### src/rtl/uart_tx_arbiter.sv
// Round-robin scheduler that shares one UART transmitter between NREQ
// byte-level requesters. It drives the transmitter's sel/set/din/baud
// inputs, follows its tx_en busy flag one frame at a time, and reports
// each frame's outcome to its owner as an ack pulse or an err pulse.
// Every output comes straight from a register.
module uart_tx_arbiter #(
   parameter int NREQ     = 4,
   parameter int START_TO = 16,
   parameter int BAUD_W   = 20
) (
   input  logic                clk,
   input  logic                rst,
   input  logic [NREQ-1:0]     req,
   input  logic [8*NREQ-1:0]   req_data,
   input  logic [BAUD_W-1:0]   baud_cfg,
   output logic [NREQ-1:0]     ack,
   output logic [NREQ-1:0]     err,
   output logic [NREQ-1:0]     gnt,
   output logic                busy,
   output logic                tx_sel,
   output logic                tx_set,
   output logic [7:0]          tx_din,
   output logic [BAUD_W-1:0]   tx_baud,
   input  logic                tx_en
);

   localparam int IDX_W = (NREQ > 1) ? $clog2(NREQ) : 1;
   localparam int CNT_W = $clog2(START_TO) + 1;
   localparam logic [CNT_W-1:0] CNT_LIMIT = CNT_W'(START_TO - 1);
   localparam logic [NREQ-1:0]  ONE_HOT0  = {{(NREQ-1){1'b0}}, 1'b1};

   localparam logic [2:0] S_IDLE  = 3'd0;
   localparam logic [2:0] S_GRANT = 3'd1;
   localparam logic [2:0] S_WAIT  = 3'd2;
   localparam logic [2:0] S_BUSY  = 3'd3;
   localparam logic [2:0] S_DONE  = 3'd4;

   logic [2:0]        state_q, state_d;
   logic [IDX_W-1:0]  ptr_q, ptr_d;      // last owner, lowest priority next round
   logic [IDX_W-1:0]  own_q, own_d;      // index of the current owner
   logic [CNT_W-1:0]  cnt_q, cnt_d;      // start-timeout counter
   logic [NREQ-1:0]   gnt_q, gnt_d;
   logic [NREQ-1:0]   ack_q, ack_d;
   logic [NREQ-1:0]   err_q, err_d;
   logic              busy_q, busy_d;
   logic              tx_sel_q, tx_sel_d;
   logic              tx_set_q, tx_set_d;
   logic [7:0]        tx_din_q, tx_din_d;
   logic [BAUD_W-1:0] tx_baud_q, tx_baud_d;

   logic              win_found;
   logic [IDX_W-1:0]  win_idx;

   // Winner search: first requesting index after the pointer, wrapping around.
   always_comb begin
      win_found = 1'b0;
      win_idx   = '0;
      for (int k = 1; k <= NREQ; k++) begin
         if (!win_found && req[(int'(ptr_q) + k) % NREQ]) begin
            win_found = 1'b1;
            win_idx   = IDX_W'((int'(ptr_q) + k) % NREQ);
         end
      end
   end

   // FSM next state together with the next value of every output register.
   always_comb begin
      // NOTE: every variable gets a default before the case so no path leaves
      // it unassigned; otherwise synthesis infers a latch to hold it.
      state_d   = state_q;
      ptr_d     = ptr_q;
      own_d     = own_q;
      cnt_d     = cnt_q;
      gnt_d     = gnt_q;
      ack_d     = '0;
      err_d     = '0;
      tx_sel_d  = tx_sel_q;
      tx_set_d  = 1'b0;
      tx_din_d  = tx_din_q;
      tx_baud_d = tx_baud_q;

      case (state_q)
         S_IDLE: begin
            // A transmitter still busy from elsewhere blocks arbitration.
            if (win_found && !tx_en) begin
               own_d     = win_idx;
               gnt_d     = ONE_HOT0 << win_idx;
               tx_din_d  = req_data[{win_idx, 3'b000} +: 8];
               tx_baud_d = baud_cfg;
               tx_sel_d  = 1'b1;
               tx_set_d  = 1'b1;
               cnt_d     = '0;
               state_d   = S_GRANT;
            end
         end
         S_GRANT: begin
            cnt_d   = '0;
            state_d = S_WAIT;
         end
         S_WAIT: begin
            // A start seen on the limit cycle still counts as started.
            if (tx_en) begin
               state_d = S_BUSY;
            end else if (cnt_q == CNT_LIMIT) begin
               err_d    = gnt_q;
               ptr_d    = own_q;
               gnt_d    = '0;
               tx_sel_d = 1'b0;
               state_d  = S_IDLE;
            end else begin
               cnt_d = cnt_q + CNT_W'(1);
            end
         end
         S_BUSY: begin
            if (!tx_en) begin
               ack_d    = gnt_q;
               ptr_d    = own_q;
               tx_sel_d = 1'b0;
               state_d  = S_DONE;
            end
         end
         S_DONE: begin
            gnt_d   = '0;
            state_d = S_IDLE;
         end
         default: begin
            gnt_d    = '0;
            tx_sel_d = 1'b0;
            state_d  = S_IDLE;
         end
      endcase

      busy_d = (state_d != S_IDLE);
   end

   // State and output registers; reset clears everything immediately.
   always_ff @(posedge clk or negedge rst) begin
      if (!rst) begin
         state_q   <= S_IDLE;
         ptr_q     <= IDX_W'(NREQ - 1);
         own_q     <= '0;
         cnt_q     <= '0;
         gnt_q     <= '0;
         ack_q     <= '0;
         err_q     <= '0;
         busy_q    <= 1'b0;
         tx_sel_q  <= 1'b0;
         tx_set_q  <= 1'b0;
         tx_din_q  <= '0;
         tx_baud_q <= '0;
      end else begin
         // NOTE: non-blocking so every register samples the pre-edge values;
         // blocking here would let later lines see already-updated state.
         state_q   <= state_d;
         ptr_q     <= ptr_d;
         own_q     <= own_d;
         cnt_q     <= cnt_d;
         gnt_q     <= gnt_d;
         ack_q     <= ack_d;
         err_q     <= err_d;
         busy_q    <= busy_d;
         tx_sel_q  <= tx_sel_d;
         tx_set_q  <= tx_set_d;
         tx_din_q  <= tx_din_d;
         tx_baud_q <= tx_baud_d;
      end
   end

   assign ack     = ack_q;
   assign err     = err_q;
   assign gnt     = gnt_q;
   assign busy    = busy_q;
   assign tx_sel  = tx_sel_q;
   assign tx_set  = tx_set_q;
   assign tx_din  = tx_din_q;
   assign tx_baud = tx_baud_q;

endmodule
### config.mk
export PLATFORM = asap7
export DESIGN_NAME = uart_tx_arbiter
export DESIGN_NICKNAME = d
export VERILOG_FILES = /design/src/rtl/uart_tx_arbiter.sv
export SDC_FILE = /design/constraint.sdc
export NUM_CORES = 1
export LEC_CHECK = 0
export BUFFER_PORTS_ARGS = -buffer_cell BUFx2_ASAP7_75t_R
export CAP_MARGIN = 20
export CORE_ASPECT_RATIO = 0.5
export CORE_MARGIN = 2.5
export CORE_UTILIZATION = 50
export CORNER = TC
export CTS_CLUSTER_SIZE = 16
export DETAILED_ROUTE_END_ITERATION = 10
export PLACE_DENSITY = 0.79
export RECOVER_POWER = 50
export SYNTH_ARGS = -nofsm -noshare
export SYNTH_HDL_FRONTEND = slang
export SYNTH_SLANG_ARGS = --single-unit
### constraint.sdc
# times in ps, capacitances in fF
create_clock -name clk -period 500 [get_ports clk]
set_input_delay 125 -clock clk [delete_from_list [all_inputs] [get_ports clk]]
set_output_delay 125 -clock clk [all_outputs]
set_load 2 [all_outputs]
### asap7_excerpts/config.mk
# From asap7/config.mk (excerpt)
# The design's config.mk overrides what is set with ?=.
export DONT_USE_CELLS          = *x1p*_ASAP7* *xp*_ASAP7*
export DONT_USE_CELLS          += SDF* ICG*
export PLACE_DENSITY ?= 0.60
export MIN_ROUTING_LAYER       ?= M2
export MIN_CLK_ROUTING_LAYER   ?= M4
export MAX_ROUTING_LAYER       ?= M7
### asap7_excerpts/tech.lef
# From asap7/lef/asap7_tech_1x_201209.lef (excerpt)
LAYER M2
  TYPE ROUTING ;
  DIRECTION HORIZONTAL ;
  WIDTH 0.018 ;
  PITCH 0.045 0.036 ;
END M2
LAYER M3
  TYPE ROUTING ;
  DIRECTION VERTICAL ;
  PITCH 0.036 ;
  WIDTH 0.018 ;
END M3
LAYER M4
  TYPE ROUTING ;
  DIRECTION HORIZONTAL ;
  PITCH 0.048 ;
  WIDTH 0.024 ;
END M4
LAYER M5
  TYPE ROUTING ;
  DIRECTION VERTICAL ;
  PITCH 0.048 ;
  WIDTH 0.024 ;
END M5
LAYER M6
  TYPE ROUTING ;
  DIRECTION HORIZONTAL ;
  PITCH 0.064 ;
  WIDTH 0.032 ;
END M6
LAYER M7
  TYPE ROUTING ;
  DIRECTION VERTICAL ;
  PITCH 0.064 ;
  WIDTH 0.032 ;
  TYPE ROUTING ;
  DIRECTION VERTICAL ;
END M7
# From asap7/lef/asap7sc7p5t_28_R_1x_220121a.lef (excerpt)
SITE asap7sc7p5t
  CLASS CORE ;
  SIZE 0.054 BY 0.270 ;
END asap7sc7p5t
### asap7_excerpts/setRC.tcl
# From asap7/setRC.tcl (excerpt)
# Resistance in kohm and capacitance in fF, per um of wire. Final timing uses extracted values instead.
set_layer_rc -layer M2 -resistance 4.62311E-02 -capacitance 1.84542E-01
set_layer_rc -layer M3 -resistance 3.63251E-02 -capacitance 1.53955E-01
set_layer_rc -layer M4 -resistance 2.03083E-02 -capacitance 1.89434E-01
set_layer_rc -layer M5 -resistance 1.93005E-02 -capacitance 1.71593E-01
set_layer_rc -layer M6 -resistance 1.18619E-02 -capacitance 1.76146E-01
set_layer_rc -layer M7 -resistance 1.25311E-02 -capacitance 1.47030E-01
set_wire_rc -signal -resistance 3.23151E-02 -capacitance 1.73323E-01
set_wire_rc -clock -resistance 5.13971E-02 -capacitance 1.44549E-01
### asap7_excerpts/cells.lib
/* Excerpt of the cell library that the flow read, with its values unchanged. It holds, for a
   selection of cell families, the type with the most total area after synthesis of the first run.
   Some cells of the worst setup path after layout of the first run are included. Delay tables are
   given for some arcs of that path. Where several tables fit an arc's edges, the slowest sets its
   delay; tables that set no delay on this path are left out. All files have the units and
   conditions of the first. Everything else is left out. */
/* asap7/lib/NLDM/asap7sc7p5t_AO_RVT_TT_nldm_211120.lib.gz */
library (asap7sc7p5t_AO_RVT_TT_nldm_211120) {
  delay_model : table_lookup;
  capacitive_load_unit (1,ff);
  leakage_power_unit : "1pW";
  time_unit : "1ps";
  voltage_unit : "1V";
  nom_temperature : 25;
  nom_voltage : 0.7;
  operating_conditions (PVT_0P7V_25C) {
    process : 1;
    temperature : 25;
    voltage : 0.7;
  }
  lu_table_template (delay_template_7x7_x1) {
    variable_1 : input_net_transition;
    variable_2 : total_output_net_capacitance;
  }
  cell (AO21x1_ASAP7_75t_R) {
    area : 0.08748;
    leakage_power () {
      value : 121.333;
    }
    pin (Y) {
      direction : output;
      function : "(A1 * A2) + (B)";
      max_capacitance : 46.08;
    }
    pin (A1) {
      direction : input;
      capacitance : 0.556025;
    }
    pin (A2) {
      direction : input;
      capacitance : 0.57002;
    }
    pin (B) {
      direction : input;
      capacitance : 0.570737;
    }
  }
  cell (AO221x1_ASAP7_75t_R) {
    area : 0.1458;
    pin (Y) {
      direction : output;
      function : "(A1 * A2) + (B1 * B2) + (C)";
      max_capacitance : 46.08;
      timing () {
        related_pin : "C";
        timing_sense : positive_unate;
        timing_type : combinational;
        when : "(A1 * !A2 * !B1 * !B2)";
        cell_rise (delay_template_7x7_x1) {
          index_1 ("5, 10, 20, 40, 80, 160, 320");
          index_2 ("0.72, 1.44, 2.88, 5.76, 11.52, 23.04, 46.08");
          values ( \
            "17.7606, 21.0098, 26.9605, 38.4528, 61.2283, 106.649, 197.398", \
            "19.5392, 22.7839, 28.7486, 40.2784, 63.0087, 108.433, 199.176", \
            "22.9005, 26.1287, 32.0901, 43.6086, 66.3974, 111.837, 202.594", \
            "28.5142, 31.8007, 37.8167, 49.3475, 72.1611, 117.6, 208.366", \
            "36.2168, 39.6353, 45.7017, 57.277, 80.1444, 125.644, 216.389", \
            "46.5905, 50.2392, 56.4637, 68.0518, 90.8561, 136.501, 227.264", \
            "60.1638, 64.3535, 70.9533, 82.5993, 105.532, 150.936, 242.145" \
          );
        }
      }
    }
    pin (A1) {
      direction : input;
      capacitance : 0.47191;
    }
    pin (A2) {
      direction : input;
      capacitance : 0.437606;
    }
    pin (B1) {
      direction : input;
      capacitance : 0.517836;
    }
    pin (B2) {
      direction : input;
      capacitance : 0.484954;
    }
    pin (C) {
      direction : input;
      capacitance : 0.481658;
    }
  }
}
/* asap7/lib/NLDM/asap7sc7p5t_INVBUF_RVT_TT_nldm_220122.lib.gz */
library (asap7sc7p5t_INVBUF_RVT_TT_nldm_211120) {
  lu_table_template (delay_template_7x7_x1) {
    variable_1 : input_net_transition;
    variable_2 : total_output_net_capacitance;
  }
  cell (BUFx2_ASAP7_75t_R) {
    area : 0.0729;
    pin (Y) {
      direction : output;
      function : "A";
      max_capacitance : 92.16;
      timing () {
        related_pin : "A";
        timing_sense : positive_unate;
        timing_type : combinational;
        cell_fall (delay_template_7x7_x1) {
          index_1 ("5, 10, 20, 40, 80, 160, 320");
          index_2 ("1.44, 2.88, 5.76, 11.52, 23.04, 46.08, 92.16");
          values ( \
            "18.469, 21.5177, 26.7805, 36.4587, 55.2937, 92.8053, 167.651", \
            "20.1543, 23.2247, 28.4881, 38.1668, 57.0363, 94.5265, 169.396", \
            "23.8343, 26.8191, 32.0155, 41.7962, 60.6564, 98.2173, 173.081", \
            "30.2713, 33.4216, 38.7057, 48.4234, 67.1997, 104.667, 179.54", \
            "39.1506, 42.5447, 48.1008, 57.9234, 76.8625, 114.324, 189.127", \
            "51.4428, 55.2048, 61.1634, 71.2342, 90.1515, 127.804, 202.553", \
            "67.8243, 72.1925, 78.8022, 89.4095, 108.375, 145.638, 220.33" \
          );
        }
      }
    }
    pin (A) {
      direction : input;
      capacitance : 0.534279;
    }
  }
  cell (INVx1_ASAP7_75t_R) {
    area : 0.04374;
    leakage_power () {
      value : 51.1588;
    }
    pin (Y) {
      direction : output;
      function : "!A";
      max_capacitance : 46.08;
    }
    pin (A) {
      direction : input;
      capacitance : 0.619928;
    }
  }
}
/* asap7/lib/NLDM/asap7sc7p5t_SEQ_RVT_TT_nldm_220123.lib */
library (asap7sc7p5t_SEQ_RVT_TT_nldm_220123) {
  cell (DFFASRHQNx1_ASAP7_75t_R) {
    area : 0.37908;
    leakage_power () {
      value : 288.555;
    }
    pin (QN) {
      direction : output;
      function : "IQN";
      max_capacitance : 46.08;
    }
    pin (CLK) {
      direction : input;
      capacitance : 0.462899;
    }
    pin (D) {
      direction : input;
      capacitance : 0.561679;
    }
    pin (RESETN) {
      direction : input;
      capacitance : 0.73979;
    }
    pin (SETN) {
      direction : input;
      capacitance : 1.07945;
    }
    ff (IQN,IQNN) {
      clear : "!SETN";
      clocked_on : "CLK";
      next_state : "!D";
      preset : "!RESETN";
    }
  }
}
/* asap7/lib/NLDM/asap7sc7p5t_SIMPLE_RVT_TT_nldm_211120.lib.gz */
library (asap7sc7p5t_SIMPLE_RVT_TT_nldm_211120) {
  lu_table_template (delay_template_7x7_x1) {
    variable_1 : input_net_transition;
    variable_2 : total_output_net_capacitance;
  }
  cell (AND2x2_ASAP7_75t_R) {
    area : 0.08748;
    leakage_power () {
      value : 149.786;
    }
    pin (Y) {
      direction : output;
      function : "(A * B)";
      max_capacitance : 92.16;
    }
    pin (A) {
      direction : input;
      capacitance : 0.483326;
    }
    pin (B) {
      direction : input;
      capacitance : 0.526322;
    }
  }
  cell (NAND2x1_ASAP7_75t_R) {
    area : 0.08748;
    leakage_power () {
      value : 91.2355;
    }
    pin (Y) {
      direction : output;
      function : "(!A) + (!B)";
      max_capacitance : 46.08;
      timing () {
        related_pin : "A";
        timing_sense : negative_unate;
        timing_type : combinational;
        cell_rise (delay_template_7x7_x1) {
          index_1 ("5, 10, 20, 40, 80, 160, 320");
          index_2 ("0.72, 1.44, 2.88, 5.76, 11.52, 23.04, 46.08");
          values ( \
            "10.3771, 13.3413, 19.1228, 30.5845, 53.379, 98.8811, 189.833", \
            "12.0925, 15.154, 20.9162, 32.3863, 55.2153, 100.62, 191.583", \
            "15.7507, 18.7545, 24.5881, 36.0576, 58.8838, 104.254, 195.214", \
            "21.3315, 25.3203, 32.1452, 43.7216, 66.2966, 111.945, 202.613", \
            "29.1912, 34.8475, 43.9521, 58.3469, 81.6269, 126.7, 217.199", \
            "40.4332, 48.1528, 60.5689, 80.4883, 110.823, 157.212, 247.532", \
            "57.4361, 67.6185, 84.5849, 111.54, 153.242, 214.379, 309.309" \
          );
        }
      }
    }
    pin (A) {
      direction : input;
      capacitance : 0.990183;
    }
    pin (B) {
      direction : input;
      capacitance : 0.990331;
    }
  }
}
### Word level (Yosys, flattened, before mapping)

Cells that the tools add are included.

| storage, ports and cells | value |
|---|---|
| bits in registers | 55 |
| input port bits | 59 |
| output and inout bits | 43 |
| word-level logic and storage cells | 111 |

| cells by class | value |
|---|---|
| add/sub/neg operators | 5 |
| $lt $le $gt $ge | 4 |
| equal/unequal tests | 10 |
| shift-type cells | 2 |
| mux-type cells | 49 |
| bitwise operators | 6 |
| reduce and logical (&&, ||, !) cells | 23 |

Operators by type and width:

| cell | count |
|---|---|
| 4-bit two-way mux | 8 |
| 32-bit by 6-bit indexed part select with 8-bit output | 1 |
| 1-bit two-way mux | 18 |
| 3-bit by 4-bit less-than comparator with 1-bit output (second input constant) | 4 |
| 5-bit two-way mux | 3 |
| 5-bit case mux with 3 select lines | 1 |
| 2-bit two-way mux | 7 |
| 3-bit two-way mux | 4 |
| 3-bit case mux with 4 select lines | 1 |
| 4-bit case mux with 3 select lines | 1 |
| 4-bit AND reduction | 3 |
| 2-bit OR reduction | 6 |
| 2-bit != test (second input constant) | 5 |
| 1-bit binary-select mux with 2-bit select | 4 |
| 3-bit by 2-bit == test with 1-bit output (second input constant) | 2 |
| 3-bit nonzero test | 2 |
| 5-bit by 1-bit adder with 5-bit output (second input constant) | 1 |
| 5-bit by 4-bit == test with 1-bit output (second input constant) | 1 |
| 5-bit AND reduction | 1 |
| 2-bit by 1-bit adder with 2-bit output (second input constant) | 2 |
| 2-bit adder (second input constant) | 2 |
| 1-bit bitwise AND (first input constant) | 4 |
| 1-bit logical AND | 4 |
| 1-bit logical NOT | 4 |
| 9 further kinds | 10 |

### Longest topological paths before layout

Gate-level depths: netlist of the first run.

| depth | value |
|---|---|
| word-level depth | 20 |
| mapped depth | 8 |
| depth with buffers taken out | 6 |

### Worst setup path after synthesis of the first run

OpenSTA, ideal clock, no wires.

| path | value |
|---|---|
| kind | input port to flip-flop |
| start | input port req[0] |
| end | register tx_din_q[6], in the netlist tx_din[6] |
| library setup time | 19.6 ps |
| arrival time | 304.4 ps |
| required time | 480.4 ps |
| path slack | 176.1 ps |
| stages on the path | 7 |
| buffers on the path | 1 |
| cells stage by stage | OR4x2 NAND3x2 INVx3 NAND2x2 BUFx6f AO221x1 OA211x2 |

| between the ends | value |
|---|---|
| cells in the longest elaborated chain, start to end | 15 |

Ends and longest elaborated chain:

| what | line | source |
|---|---|---|
| start: declaration | 13 | `input logic [NREQ-1:0] req,` |
| branches (longest 15 deep; another with 1-bit binary-select mux with 2-bit select) | - |  |
| end signal: assignment | 164 | `tx_din_q <= tx_din_d;` |
| end: declaration | 48 | `logic [7:0] tx_din_q, tx_din_d;` |

Parallel ways; which one is timed is not known. The select of a mux whose other input is x is not followed.
A chain may end at the register's enable or synchronous reset.

### Worst setup path after layout of the first run

| path | value |
|---|---|
| start | input port req[1] |
| end | register tx_din_q[6], in the netlist tx_din[6] |

The elaborated chain is that of the path after synthesis.

### Use of the excerpt's cells after synthesis of the first run

Cells by type:

| cell type | count | total area (um2) |
|---|---|---|
| DFFASRHQNx1 | 55 | 20.849 |
| AND2x2 | 34 | 2.974 |
| AO21x1 | 28 | 2.449 |
| INVx1 | 54 | 2.362 |
| NAND2x1 | 20 | 1.750 |
| AO221x1 | 8 | 1.166 |
| BUFx2 | 7 | 0.510 |
| other types (26) | 83 | 9.390 |
| all cells | 289 | 41.451 |

### Cell delays on the worst setup path of the routed design of the first run

With extracted wires. A load is pins plus wire; the timer also models wire resistance, so a delay can differ from the table's value at that load.

| launch | value |
|---|---|
| kind | input port to flip-flop |
| arrival at the input port | 125.0 ps |

Arcs:

| cell type | pins | edges | wire delay to the input (ps) | input slew (ps) | load (fF) | cell delay (ps) | arrival at the output (ps) |
|---|---|---|---|---|---|---|---|
| BUFx2 | A to Y | fall to fall | 0.1 | 0.2 | 4.99 | 23.5 | 148.5 |
| OR4x2 | C to Y | fall to fall | 0.5 | 22.3 | 5.33 | 59.0 | 208.0 |
| NAND3x2 | B to Y | fall to rise | 0.5 | 32.3 | 1.38 | 21.3 | 229.9 |
| INVx1 | A to Y | rise to fall | 0.1 | 20.4 | 16.01 | 58.7 | 288.7 |
| NAND2x1 | A to Y | fall to rise | 0.8 | 119.3 | 10.76 | 91.1 | 380.6 |
| AO221x1 | C to Y | rise to rise | 3.3 | 124.3 | 0.46 | 40.7 | 424.5 |
| OA211x2 | C to Y | rise to rise | 0.0 | 13.5 | 0.65 | 26.6 | 451.2 |

| end of the path | value |
|---|---|
| arrival time | 451.3 ps |
| required time | 542.7 ps |
| path slack | 91.4 ps |

==> flow_metrics.env, run 1 <==
export IMPL_status="completed"
export IMPL_async_reset_ff_share_pct=100.0
export IMPL_wl_per_cell_um=2.035
export IMPL_yosys_warnings=1
export IMPL_yosysMostFrequentCell="DFFASRHQNx1"
export IMPL_rsz0062_at_grt="false"
export IMPL_crit_type="primary input to flip-flop"
export IMPL_setup_viol=0
export IMPL_start_util_pct=52.16
export IMPL_clock_sinks=55
export IMPL_fmax_ghz=2.447
export IMPL_hold_viol=0
export IMPL_routed_wirelength_um=989
export IMPL_synth_top_area_share_pct=50.30
export IMPL_synth_xor_area_share_pct=0
export IMPL_slew_viol_final=0
export IMPL_grt_usage_pct=5.702
export IMPL_netlist_top_cells_count="55 x DFFASRHQNx1, 54 x INVx1, 34 x AND2x2, 28 x AO21x1, 20 x NAND2x1"
export IMPL_fin_crit_sh_pct=81.72
export IMPL_synth_flop_cell="DFFASRHQNx1"
export IMPL_vias_per_cell=6.356
export IMPL_routabilityCongestion=0.5283
export IMPL_antennaDiodeCount=0
export IMPL_p_per_area_mw_per_mm2=11190
export IMPL_first_iter_violations=106
export IMPL_synth_comb_area_leader="compound AO/OA/AOI/OAI gates"
export IMPL_finClkSkew_ps=3.816
export IMPL_syn_avg_cell_area_um2=0.1434
export IMPL_num_nets_final=499
export IMPL_syn_area_um2=41.45
export IMPL_tritoncts="built"
export IMPL_dr_pass1_iters=3
export IMPL_synth_seq_cells=55
export IMPL_postCtsSetupRepairBufs=0
export IMPL_synthSimpleGateAreaFrac_pct=19.49
export IMPL_cp_arrival_ps=451
export IMPL_critPathMaxFanout=23
export IMPL_clk_pin_slew_worst_paths_ps=27
export IMPL_max_cap_violations=0
export IMPL_areaGrowthSynthToFinish_pct=26.27
export IMPL_start_kind="primary input"
export IMPL_postCtsHoldBufs=0
export IMPL_grt_overflow=0
export IMPL_synth_area_leaders="DFFASRHQNx1 50%, AND2x2 7.2%, AO21x1 5.9%"
export IMPL_yosys_area_top_type="DFFASRHQNx1"
export IMPL_min_path_type="flip-flop to flip-flop"
export IMPL_fp_coreArea_um2=79.48
export IMPL_finalCoreUtilization_pct=65.86
export IMPL_num_fill_cells=459
export IMPL_finalCriticalPeriod_ps=408.6
export IMPL_ff_latch_area_um2=20.85
export IMPL_netlist_instances=289
export IMPL_vias=3089
export IMPL_drc=0
export IMPL_clk_latency_ps=59
export IMPL_synth_cell_types=33
export IMPL_first_global_vias=2916
export IMPL_tightest_slew_ps=178.4
export IMPL_cp_required_ps=543
export IMPL_grt_max_degree=40
export IMPL_leakagePower_uw=0.03470
export IMPL_dp_hpwl_um=808.8
export IMPL_cts_buffers=5
export IMPL_synth_compound_area_share_pct=21.53
export IMPL_die_h_um=11.44
export IMPL_grt_pass1_wl_mm=1.512
export IMPL_cts_resized=0
export IMPL_relSlewSlack_pct=44.25
export IMPL_drive_gt1_share_pct=39.77
export IMPL_port_buffers=101
export IMPL_ys_seq_area_share_pct=50.30
export IMPL_drtAntennaViolNets=0
export IMPL_fin_tns_setup_ps=0
export IMPL_multi_input_area_um2=16.94
export IMPL_clk_path_buf_depth=2
export IMPL_dieArea_um2=204.5
export IMPL_ir_worst_vdd_v=0.004385
export IMPL_placement_rows=23
export IMPL_root_buffer="BUFx4"
export IMPL_ios=102
export IMPL_crit_path_end_kind="flip-flop"
export IMPL_h_tree_depth=2
export IMPL_yosys_area_share_adder_pct=0
export IMPL_die_w_um=17.88
[logic make-up (layout without fill, tap and decap cells)]
group / count (synthesis) / in the layout
other cells: 1 / 55
flops: 55 / 55
compound gates: 78 / 78
buf+inv: 68 / 165
simple gates: 87 / 87
[per-stage QoR]
step                std cells  power (µW)  worst slack, ps  hold WS, ps  instance area [µm²]
detailed placement        479       520.8            79.01        56.18                51.57
CTS                       486       590.5            141.8        55.88                52.46
global route              486       608.9            77.31        58.24                52.34
global placement          479       515.8            84.28        55.68                51.57
finish                    486       586.0            91.38        56.00                52.34
floorplan                 343       450.5            176.1        53.55                43.81
[power by group]
part / switching, µW / internal (µW) / leakage [µW]
clock network: 38.9 / 33.3 / 0.00114
logic: 148 / 135 / 0.0243
registers: 42.1 / 189 / 0.00921
total: 229 / 357 / 0.0347
[flip-flops by register name (all words and copies together), names as in the netlist]
| signal | count |
|---|---|
| err | 4 |
| tx_baud | 20 |
| tx_sel | 1 |
| ack | 4 |
| busy | 1 |
| own_q | 2 |
| tx_din | 8 |
| tx_set | 1 |
| gnt | 4 |
| cnt_q | 5 |
| ptr_q | 2 |
| state_q | 3 |
[layout make-up]
cell class | count | share of cell area [%]
clock buffers | 7 | 1.699
inverters | 55 | 4.596
multi-input cells | 165 | 32.37
flip-flops and latches | 55 | 39.83
well taps | 46 | 2.563
tie cells | 55 | 4.596
repair buffers | 103 | 14.35
[path summary, 6_finish.rpt]
check / cells past startpoint / slack (ps) / endpoint / start
max: 7 / 91 / tx_din[6] / req[1]
min: 1 / 56 / cnt_q[4] / cnt_q[4]
max reg2reg: 6 / 93 / tx_din[6] / state_q[0]
min reg2reg: 1 / 56 / cnt_q[4] / cnt_q[4]
max in group asynchronous: 2 / 287 / tx_baud[13] / rst
min in group asynchronous: 1 / 91 / tx_baud[12] / rst
[critical path, cell delays in order]
cell	delay, ps
BUFx2	23
OR4x2	59
NAND3x2	21
INVx1	59
NAND2x1	91
AO221x1	41
OA211x2	27
[metal layers]
layer  share of wire, %  wire, µm  GRT usage, %
M4                   14       143         3.883
M5                  8.5        84         3.015
M7                    0         0             0
M3                   46       455         10.91
M6                    0         0             0
M2                   31       306         10.31
[placed cells by master, fill, tap and decap left out, drive strengths merged]
cell         n
AND2        34
AND3         2
AND4         1
AO21        28
AO22         1
AO221        8
AOI21        4
AOI211       1
AOI22        1
AOI221       2
BUF        110
DFFASRHQN   55
INV         55
NAND2       21
NAND3        1
NOR2        14
OA21        10
OA211       11
OA222        1
OA31         1
OAI21        6
OAI22        4
OR2          5
OR3          5
OR4          4
TIEHI       55
Note: power is estimated with default switching activity, not from simulation.
==> inputs of run 2 (changes only) <==
--- a/config.mk
+++ b/config.mk
@@ -5,6 +5,7 @@
 export SDC_FILE = /design/constraint.sdc
 export NUM_CORES = 1
 export LEC_CHECK = 0
+export ABC_AREA = 1
 export BUFFER_PORTS_ARGS = -buffer_cell BUFx2_ASAP7_75t_R
 export CAP_MARGIN = 20
 export CORE_ASPECT_RATIO = 0.5
@@ -13,7 +14,7 @@
 export CORNER = TC
 export CTS_CLUSTER_SIZE = 16
 export DETAILED_ROUTE_END_ITERATION = 10
-export PLACE_DENSITY = 0.79
+export PLACE_DENSITY = 0.77
 export RECOVER_POWER = 50
 export SYNTH_ARGS = -nofsm -noshare
 export SYNTH_HDL_FRONTEND = slang
==> constraint.sdc (replaced) <==
# times in ps, capacitances in fF
create_clock -name clk -period 400 [get_ports clk]
set_input_delay 100 -clock clk [delete_from_list [all_inputs] [get_ports clk]]
set_output_delay 100 -clock clk [all_outputs]
set_load 2 [all_outputs]
==> run 2 against run 1 <==
- register-to-register slack lost 52 ps
- sequential share of layout area shrank 4.3 points
- sequential power rose by 13%
- cell count up 16%
- synthesized cell count grew 22%
- combinational power up 150%
- core utilization up 0.69 points
==> flow_metrics.env, run 2 <==
export IMPL_status="completed"
export IMPL_mostFrequentLayoutCell="BUFx2"
export IMPL_cts_resized=0
export IMPL_start_kind="flip-flop"
export IMPL_vias=3474
export IMPL_clk_pin_slew_worst_paths_ps=32
export IMPL_crit_buf_inv=3
export IMPL_netlist_top_cells_count="75 x INVx1, 55 x DFFASRHQNx1, 29 x AND3x1, 28 x AOI21x1, 28 x NOR2x1"
export IMPL_cpPeakStageDelay_ps=62
export IMPL_crit_slowest_cell="DFFASRHQNx1"
export IMPL_die_h_um=11.83
export IMPL_port_buffers=101
export IMPL_r2r_start="ptr_q[0]"
export IMPL_finalCriticalPeriod_ps=358.3
export IMPL_cp_arrival_ps=401
export IMPL_crit_type="flip-flop to flip-flop"
export IMPL_swShare_pct=49.89
export IMPL_vias_per_cell=6.160
export IMPL_hold_viol=0
export IMPL_ios=102
export IMPL_dr_pass1_iters=4
export IMPL_yosys_warnings=1
export IMPL_synth_top_area_share_pct=44.72
export IMPL_fin_tns_setup_ps=0
export IMPL_yosysMostFrequentCell="INVx1"
export IMPL_min_path_type="primary input to async pin"
export IMPL_routed_wirelength_mm=1.069
export IMPL_crit_path_end_kind="flip-flop"
export IMPL_clk_latency_ps=60
export IMPL_leakagePower_uw=0.03806
export IMPL_netlist_instances=354
export IMPL_cp_common_cell="AOI21x1"
export IMPL_seqPwrFrac_pct=24.7
export IMPL_synth_cell_types=24
export IMPL_slew_viol_final=0
export IMPL_dieArea_um2=220.7
export IMPL_cts_buffers=5
export IMPL_clk_path_buf_depth=2
export IMPL_p_per_area_mw_per_mm2=17930
export IMPL_ys_seq_area_share_pct=44.72
export IMPL_grt_max_degree=25
export IMPL_worst_r2r_setup_slack_ps=42
export IMPL_num_nets_final=574
export IMPL_relSlewSlack_pct=64.36
export IMPL_root_buffer="BUFx4"
export IMPL_h_tree_depth=2
export IMPL_finalPower_uw=1052
export IMPL_routabilityCongestion=0.5310
export IMPL_p_comb_share_pct=67.1
export IMPL_first_iter_violations=131
export IMPL_grt_pass1_wl_mm=1.633
export IMPL_placement_rows=24
export IMPL_tightest_slew_ps=114.1
export IMPL_clock_sinks=55
export IMPL_clkPwrFrac_pct=8.2
export IMPL_path_depth=12
export IMPL_p_sw_uw=524.8
export IMPL_dp_hpwl_um=877.3
export IMPL_synth_flop_cell="DFFASRHQNx1"
export IMPL_max_cap_violations=0
export IMPL_reg2reg_to="tx_din[2]"
export IMPL_layout_common_cells="103 x BUFx2, 75 x INVx1, 55 x DFFASRHQNx1, 55 x TIEHIx1, 29 x AND3x1"
export IMPL_drc=0
export IMPL_synth_area_leaders="DFFASRHQNx1 45%, INVx1 7.0%, AOI21x1 7.0%"
export IMPL_ir_worst_vdd_v=0.006353
export IMPL_fin_crit_sh_pct=89.58
export IMPL_die_w_um=18.66
export IMPL_internal_power_uw=527.1
export IMPL_async_reset_ff_share_pct=100.0
export IMPL_postCtsHoldBufs=0
export IMPL_yosys_area_top_type="DFFASRHQNx1"
export IMPL_fmax_ghz=2.791
export IMPL_grt_overflow=0
export IMPL_synth_seq_cells=55
export IMPL_drtAntennaViolNets=0
export IMPL_rr_worst_depth=12
export IMPL_fp_coreArea_um2=88.18
export IMPL_antennaDiodeCount=0
export IMPL_cp_required_ps=443
export IMPL_start_util_pct=52.88
export IMPL_setup_viol=0
export IMPL_syn_area_um2=46.63
export IMPL_finClkSkew_ps=3.944
export IMPL_hold_ws_ps=46.80
export IMPL_areaGrowthSynthToFinish_pct=25.86
export IMPL_grt_usage_pct=5.828
export IMPL_drive_gt1_share_pct=30.23
export IMPL_syn_avg_cell_area_um2=0.1317
export IMPL_critPathMaxFanout=14
export IMPL_crit_family="buffers and inverters"
export IMPL_largest_register_ffs=20
export IMPL_rsz0062_at_grt="false"
export IMPL_wl_per_cell_um=1.895
export IMPL_tritoncts="built"
export IMPL_crit_path_cell_trace="BUFx3 -> XOR2x2 -> INVx1 -> NAND2x2 -> AND2x2 -> AOI21x1 -> AOI21x1 -> BUFx6f -> NAND2x1 -> AOI21x1 -> NOR2x1 -> AOI21x1"
export IMPL_postCtsSetupRepairBufs=0
export IMPL_first_global_vias=3083
export IMPL_finalCoreUtilization_pct=66.55
[run 2: changes by cell type in the layout (fill, tap and decap cells not counted), sizes merged, moves of 9 or more]
cell and delta:
AND2 -21, OAI21 +19, AOI21 +24, NOR2 +18
NAND2 +9, OA211 -11, INV +25, AND3 +27
[run 2: per-stage QoR]
stage / setup slack (ps) / cells / cell area, µm²
floorplan: 39.52 / 408 / 48.99
global placement: 29.95 / 556 / 57.65
detailed placement: 25.04 / 556 / 57.65
CTS: 41.57 / 564 / 58.71
global route: 30.26 / 564 / 58.68
finish: 41.67 / 564 / 58.68
[run 2: power groups by stage]
stage / combinational (µW) / clock (µW) / sequential (µW)
3_3_place_gp: 705 / 0 / 264
2_1_floorplan: 575 / 0 / 265
6_report: 706 / 86.5 / 260
4_1_cts: 712 / 87.7 / 260
5_1_grt: 745 / 92.7 / 263
3_5_place_dp: 710 / 0 / 265
[run 2: worst max-delay path by stage]
stage	startpoint	to	slack, ps
global route	ptr_q[0]	tx_din[2]	30
finish	ptr_q[0]	tx_din[2]	42
floorplan	req[3]	tx_din[2]	40
detailed placement	req[3]	tx_din[2]	25
CTS	ptr_q[0]	tx_din[2]	42
global placement	req[3]	tx_din[4]	30
[run 2: metal layers]
layer	wire (µm)	GRT usage [%]
M7	0	0
M6	0	0
M5	65	2.178
M4	141	2.712
M3	460	10.52
M2	402	13.15
[run 2: area by class of cell]
type	count	area (µm²)
Timing Repair Buffer	113	8.442
Clock buffer	5	0.5103
Sequential cell	55	20.85
Inverter	78	3.455
Tie cell	55	2.406
Fill cell	528	29.50
Clock inverter	3	0.5540
Multi-Input combinational cell	207	21.07
Tap cell	48	1.400
[run 2: kinds of logic after synthesis]
kind of cell	synth area share (%)
AO/OA/AOI/OAI	20.76
XOR/XNOR	0.3440
buffers and inverters	10.01
flip-flops	44.72
other	0.09381
AND/OR/NAND/NOR	24.08
[run 2: worst reg2reg max path, stage by stage (launching register included)]
cell and delay (ps):
DFFASRHQNx1 62, BUFx3 40, XOR2x2 52, INVx1 19
NAND2x2 21, AND2x2 25, AOI21x1 11, AOI21x1 24
BUFx6f 31, NAND2x1 14, AOI21x1 14, NOR2x1 16
AOI21x1 13
==> inputs of run 3 (changes only) <==
--- a/config.mk
+++ b/config.mk
@@ -10,12 +10,14 @@
 export CAP_MARGIN = 20
 export CORE_ASPECT_RATIO = 0.5
 export CORE_MARGIN = 2.5
-export CORE_UTILIZATION = 50
+export CORE_UTILIZATION = 54
 export CORNER = TC
 export CTS_CLUSTER_SIZE = 16
 export DETAILED_ROUTE_END_ITERATION = 10
-export PLACE_DENSITY = 0.77
+export PLACE_DENSITY = 0.83
 export RECOVER_POWER = 50
+export SETUP_SLACK_MARGIN = 30.0
+export SKIP_LAST_GASP = 1
 export SYNTH_ARGS = -nofsm -noshare
 export SYNTH_HDL_FRONTEND = slang
 export SYNTH_SLANG_ARGS = --single-unit
==> run 3 against run 2 <==
- non-clock buffer count fell by 1
- combinational power barely moved
- first-iteration DRC count fell by 63%
- wire length fell by 2.2%
- global-route usage rose by 0.12 points
- clock power fell by 7.1%
- sequential power barely moved
- clock-buffer cell count rose by 1
- worst hold slack improved by 2.0 ps
- sequential share of layout area rose by 0.11 points
- core utilization rose by 5.5 points
- design area fell by 0.30%
==> flow_metrics.env, run 3 (synthesized netlist as in run 2, its figures left out) <==
export IMPL_crit_slowest_cell="DFFASRHQNx1"
export IMPL_first_iter_violations=48
export IMPL_finClkSkew_ps=4.856
export IMPL_vias=3489
export IMPL_p_per_area_mw_per_mm2=17850
export IMPL_cts_buffers=5
export IMPL_dieArea_um2=209.9
export IMPL_wl_m4_um=146
export IMPL_hold_ws_ps=48.81
export IMPL_fin_crit_sh_pct=89.02
export IMPL_grt_max_degree=25
export IMPL_relSlewSlack_pct=67.75
export IMPL_wl_per_cell_um=1.863
export IMPL_setup_viol=0
export IMPL_critPathMaxFanout=15
export IMPL_h_tree_depth=2
export IMPL_fin_tns_setup_ps=0
export IMPL_placement_rows=23
export IMPL_postCtsSetupRepairBufs=0
export IMPL_crit_type="flip-flop to flip-flop"
export IMPL_first_global_vias=3186
export IMPL_clock_sinks=55
export IMPL_cts_resized=0
export IMPL_drive_gt1_share_pct=30.10
export IMPL_hold_viol=0
export IMPL_grt_overflow=0
export IMPL_dpl_cell_area_um2=57.56
export IMPL_die_h_um=11.57
export IMPL_start_util_pct=57.46
export IMPL_clk_latency_ps=60
export IMPL_routabilityCongestion=0.5277
export IMPL_finalPower_uw=1044
export IMPL_num_fill_cells=470
export IMPL_slew_viol_final=0
export IMPL_tightest_slew_ps=103.2
export IMPL_port_buffers=101
export IMPL_grt_pass1_wl_mm=1.617
export IMPL_final_cell_area_um2=58.51
export IMPL_cp_required_ps=442
export IMPL_wl_m2_um=388
export IMPL_mostFrequentLayoutCell="BUFx2"
export IMPL_layout_common_cells="104 x BUFx2, 75 x INVx1, 55 x DFFASRHQNx1, 55 x TIEHIx1, 29 x AND3x1"
export IMPL_tritoncts="built"
export IMPL_largest_register_ffs=20
export IMPL_finalCriticalPeriod_ps=356.1
export IMPL_cp_arrival_ps=398
export IMPL_crit_path_cell_trace="BUFx3 -> XOR2x2 -> INVx1 -> NAND2x2 -> AND2x2 -> AOI21x1 -> AOI21x1 -> BUFx6f -> NAND2x1 -> AOI21x1 -> NOR2x1 -> AOI21x1"
export IMPL_dp_hpwl_um=875
export IMPL_cp_common_cell="AOI21x1"
export IMPL_leakagePower_uw=0.03791
export IMPL_rr_worst_depth=12
export IMPL_fmax_ghz=2.808
export IMPL_worst_slack_ps=43.93
export IMPL_worst_r2r_setup_slack_ps=44
export IMPL_status="completed"
export IMPL_max_cap_violations=0
export IMPL_drtAntennaViolNets=0
export IMPL_drc=0
export IMPL_ir_worst_vdd_v=0.008639
export IMPL_die_w_um=18.14
export IMPL_fp_coreArea_um2=81.15
export IMPL_reg2reg_to="tx_din[4]"
export IMPL_start_kind="flip-flop"
export IMPL_root_buffer="BUFx4"
export IMPL_cpPeakStageDelay_ps=60
export IMPL_min_path_type="primary input to async pin"
export IMPL_antennaDiodeCount=0
export IMPL_r2r_start="ptr_q[0]"
export IMPL_wl_m3_um=441
export IMPL_postCtsHoldBufs=0
export IMPL_clk_path_buf_depth=2
export IMPL_crit_path_end_kind="flip-flop"
export IMPL_routed_wirelength_mm=1.045
export IMPL_dr_pass1_iters=4
export IMPL_ff_latch_area_um2=20.85
export IMPL_rsz0062_at_grt="false"
export IMPL_grt_usage_pct=5.949
export IMPL_multi_input_area_um2=21.07
export IMPL_clk_pin_slew_worst_paths_ps=31
export IMPL_vias_per_cell=6.219
export IMPL_ios=102
export IMPL_dp_slack_ps=24.52
export IMPL_num_nets_final=573
export IMPL_areaGrowthSynthToFinish_pct=25.48
[run 3: cell type report]
type | instances | share of cell area [%]
sequential | 55 | 35.63
tie | 55 | 4.112
timing repair buffer | 112 | 14.38
tap | 46 | 2.293
multi-input combinational | 207 | 36.01
clock buffer | 6 | 0.9968
inverter | 78 | 5.906
clock inverter | 2 | 0.6728
[run 3: worst max-delay path, delay by kind of cell, from the launching register on]
family	cells	cell delay (ps)
buffers and inverters	3	90
AND/OR/NAND/NOR	4	74
flip-flops	1	60
AO/OA/AOI/OAI	4	59
XOR/XNOR	1	50
[run 3: power breakdown]
group / switching [µW] / leakage (µW) / internal, µW
combinational: 437 / 0.0280 / 266
sequential: 27.9 / 0.00905 / 232
clock: 52.1 / 0.000884 / 28.3
[run 3: worst max-delay path by stage]
stage,start,to,slack [ps],depth (start not counted)
CTS,ptr_q[0],tx_din[4],44,12
global route,ptr_q[0],tx_din[6],32,12
global placement,req[3],tx_din[4],30,13
detailed placement,req[3],tx_din[4],25,13
floorplan,req[3],tx_din[2],40,12
finish,ptr_q[0],tx_din[4],44,12
[run 3: per-layer routing]
layer / part of all wire [%] / up-vias / GRT usage, %
M2: 37 / 1799 / 13.42
M4: 14 / 55 / 2.884
M1: - / 1375 / -
M6: 0 / 0 / 0
M7: 0 / - / 0
M5: 6.5 / 0 / 2.508
M3: 42 / 260 / 10.49
[run 3: metrics by stage]
| step | utilization, % | std cells |
|---|---|---|
| global route | 72.10 | 561 |
| floorplan | - | 408 |
| finish | 72.10 | 561 |
| CTS | 72.13 | 561 |
| global placement | 70.93 | 553 |
| detailed placement | 70.93 | 553 |
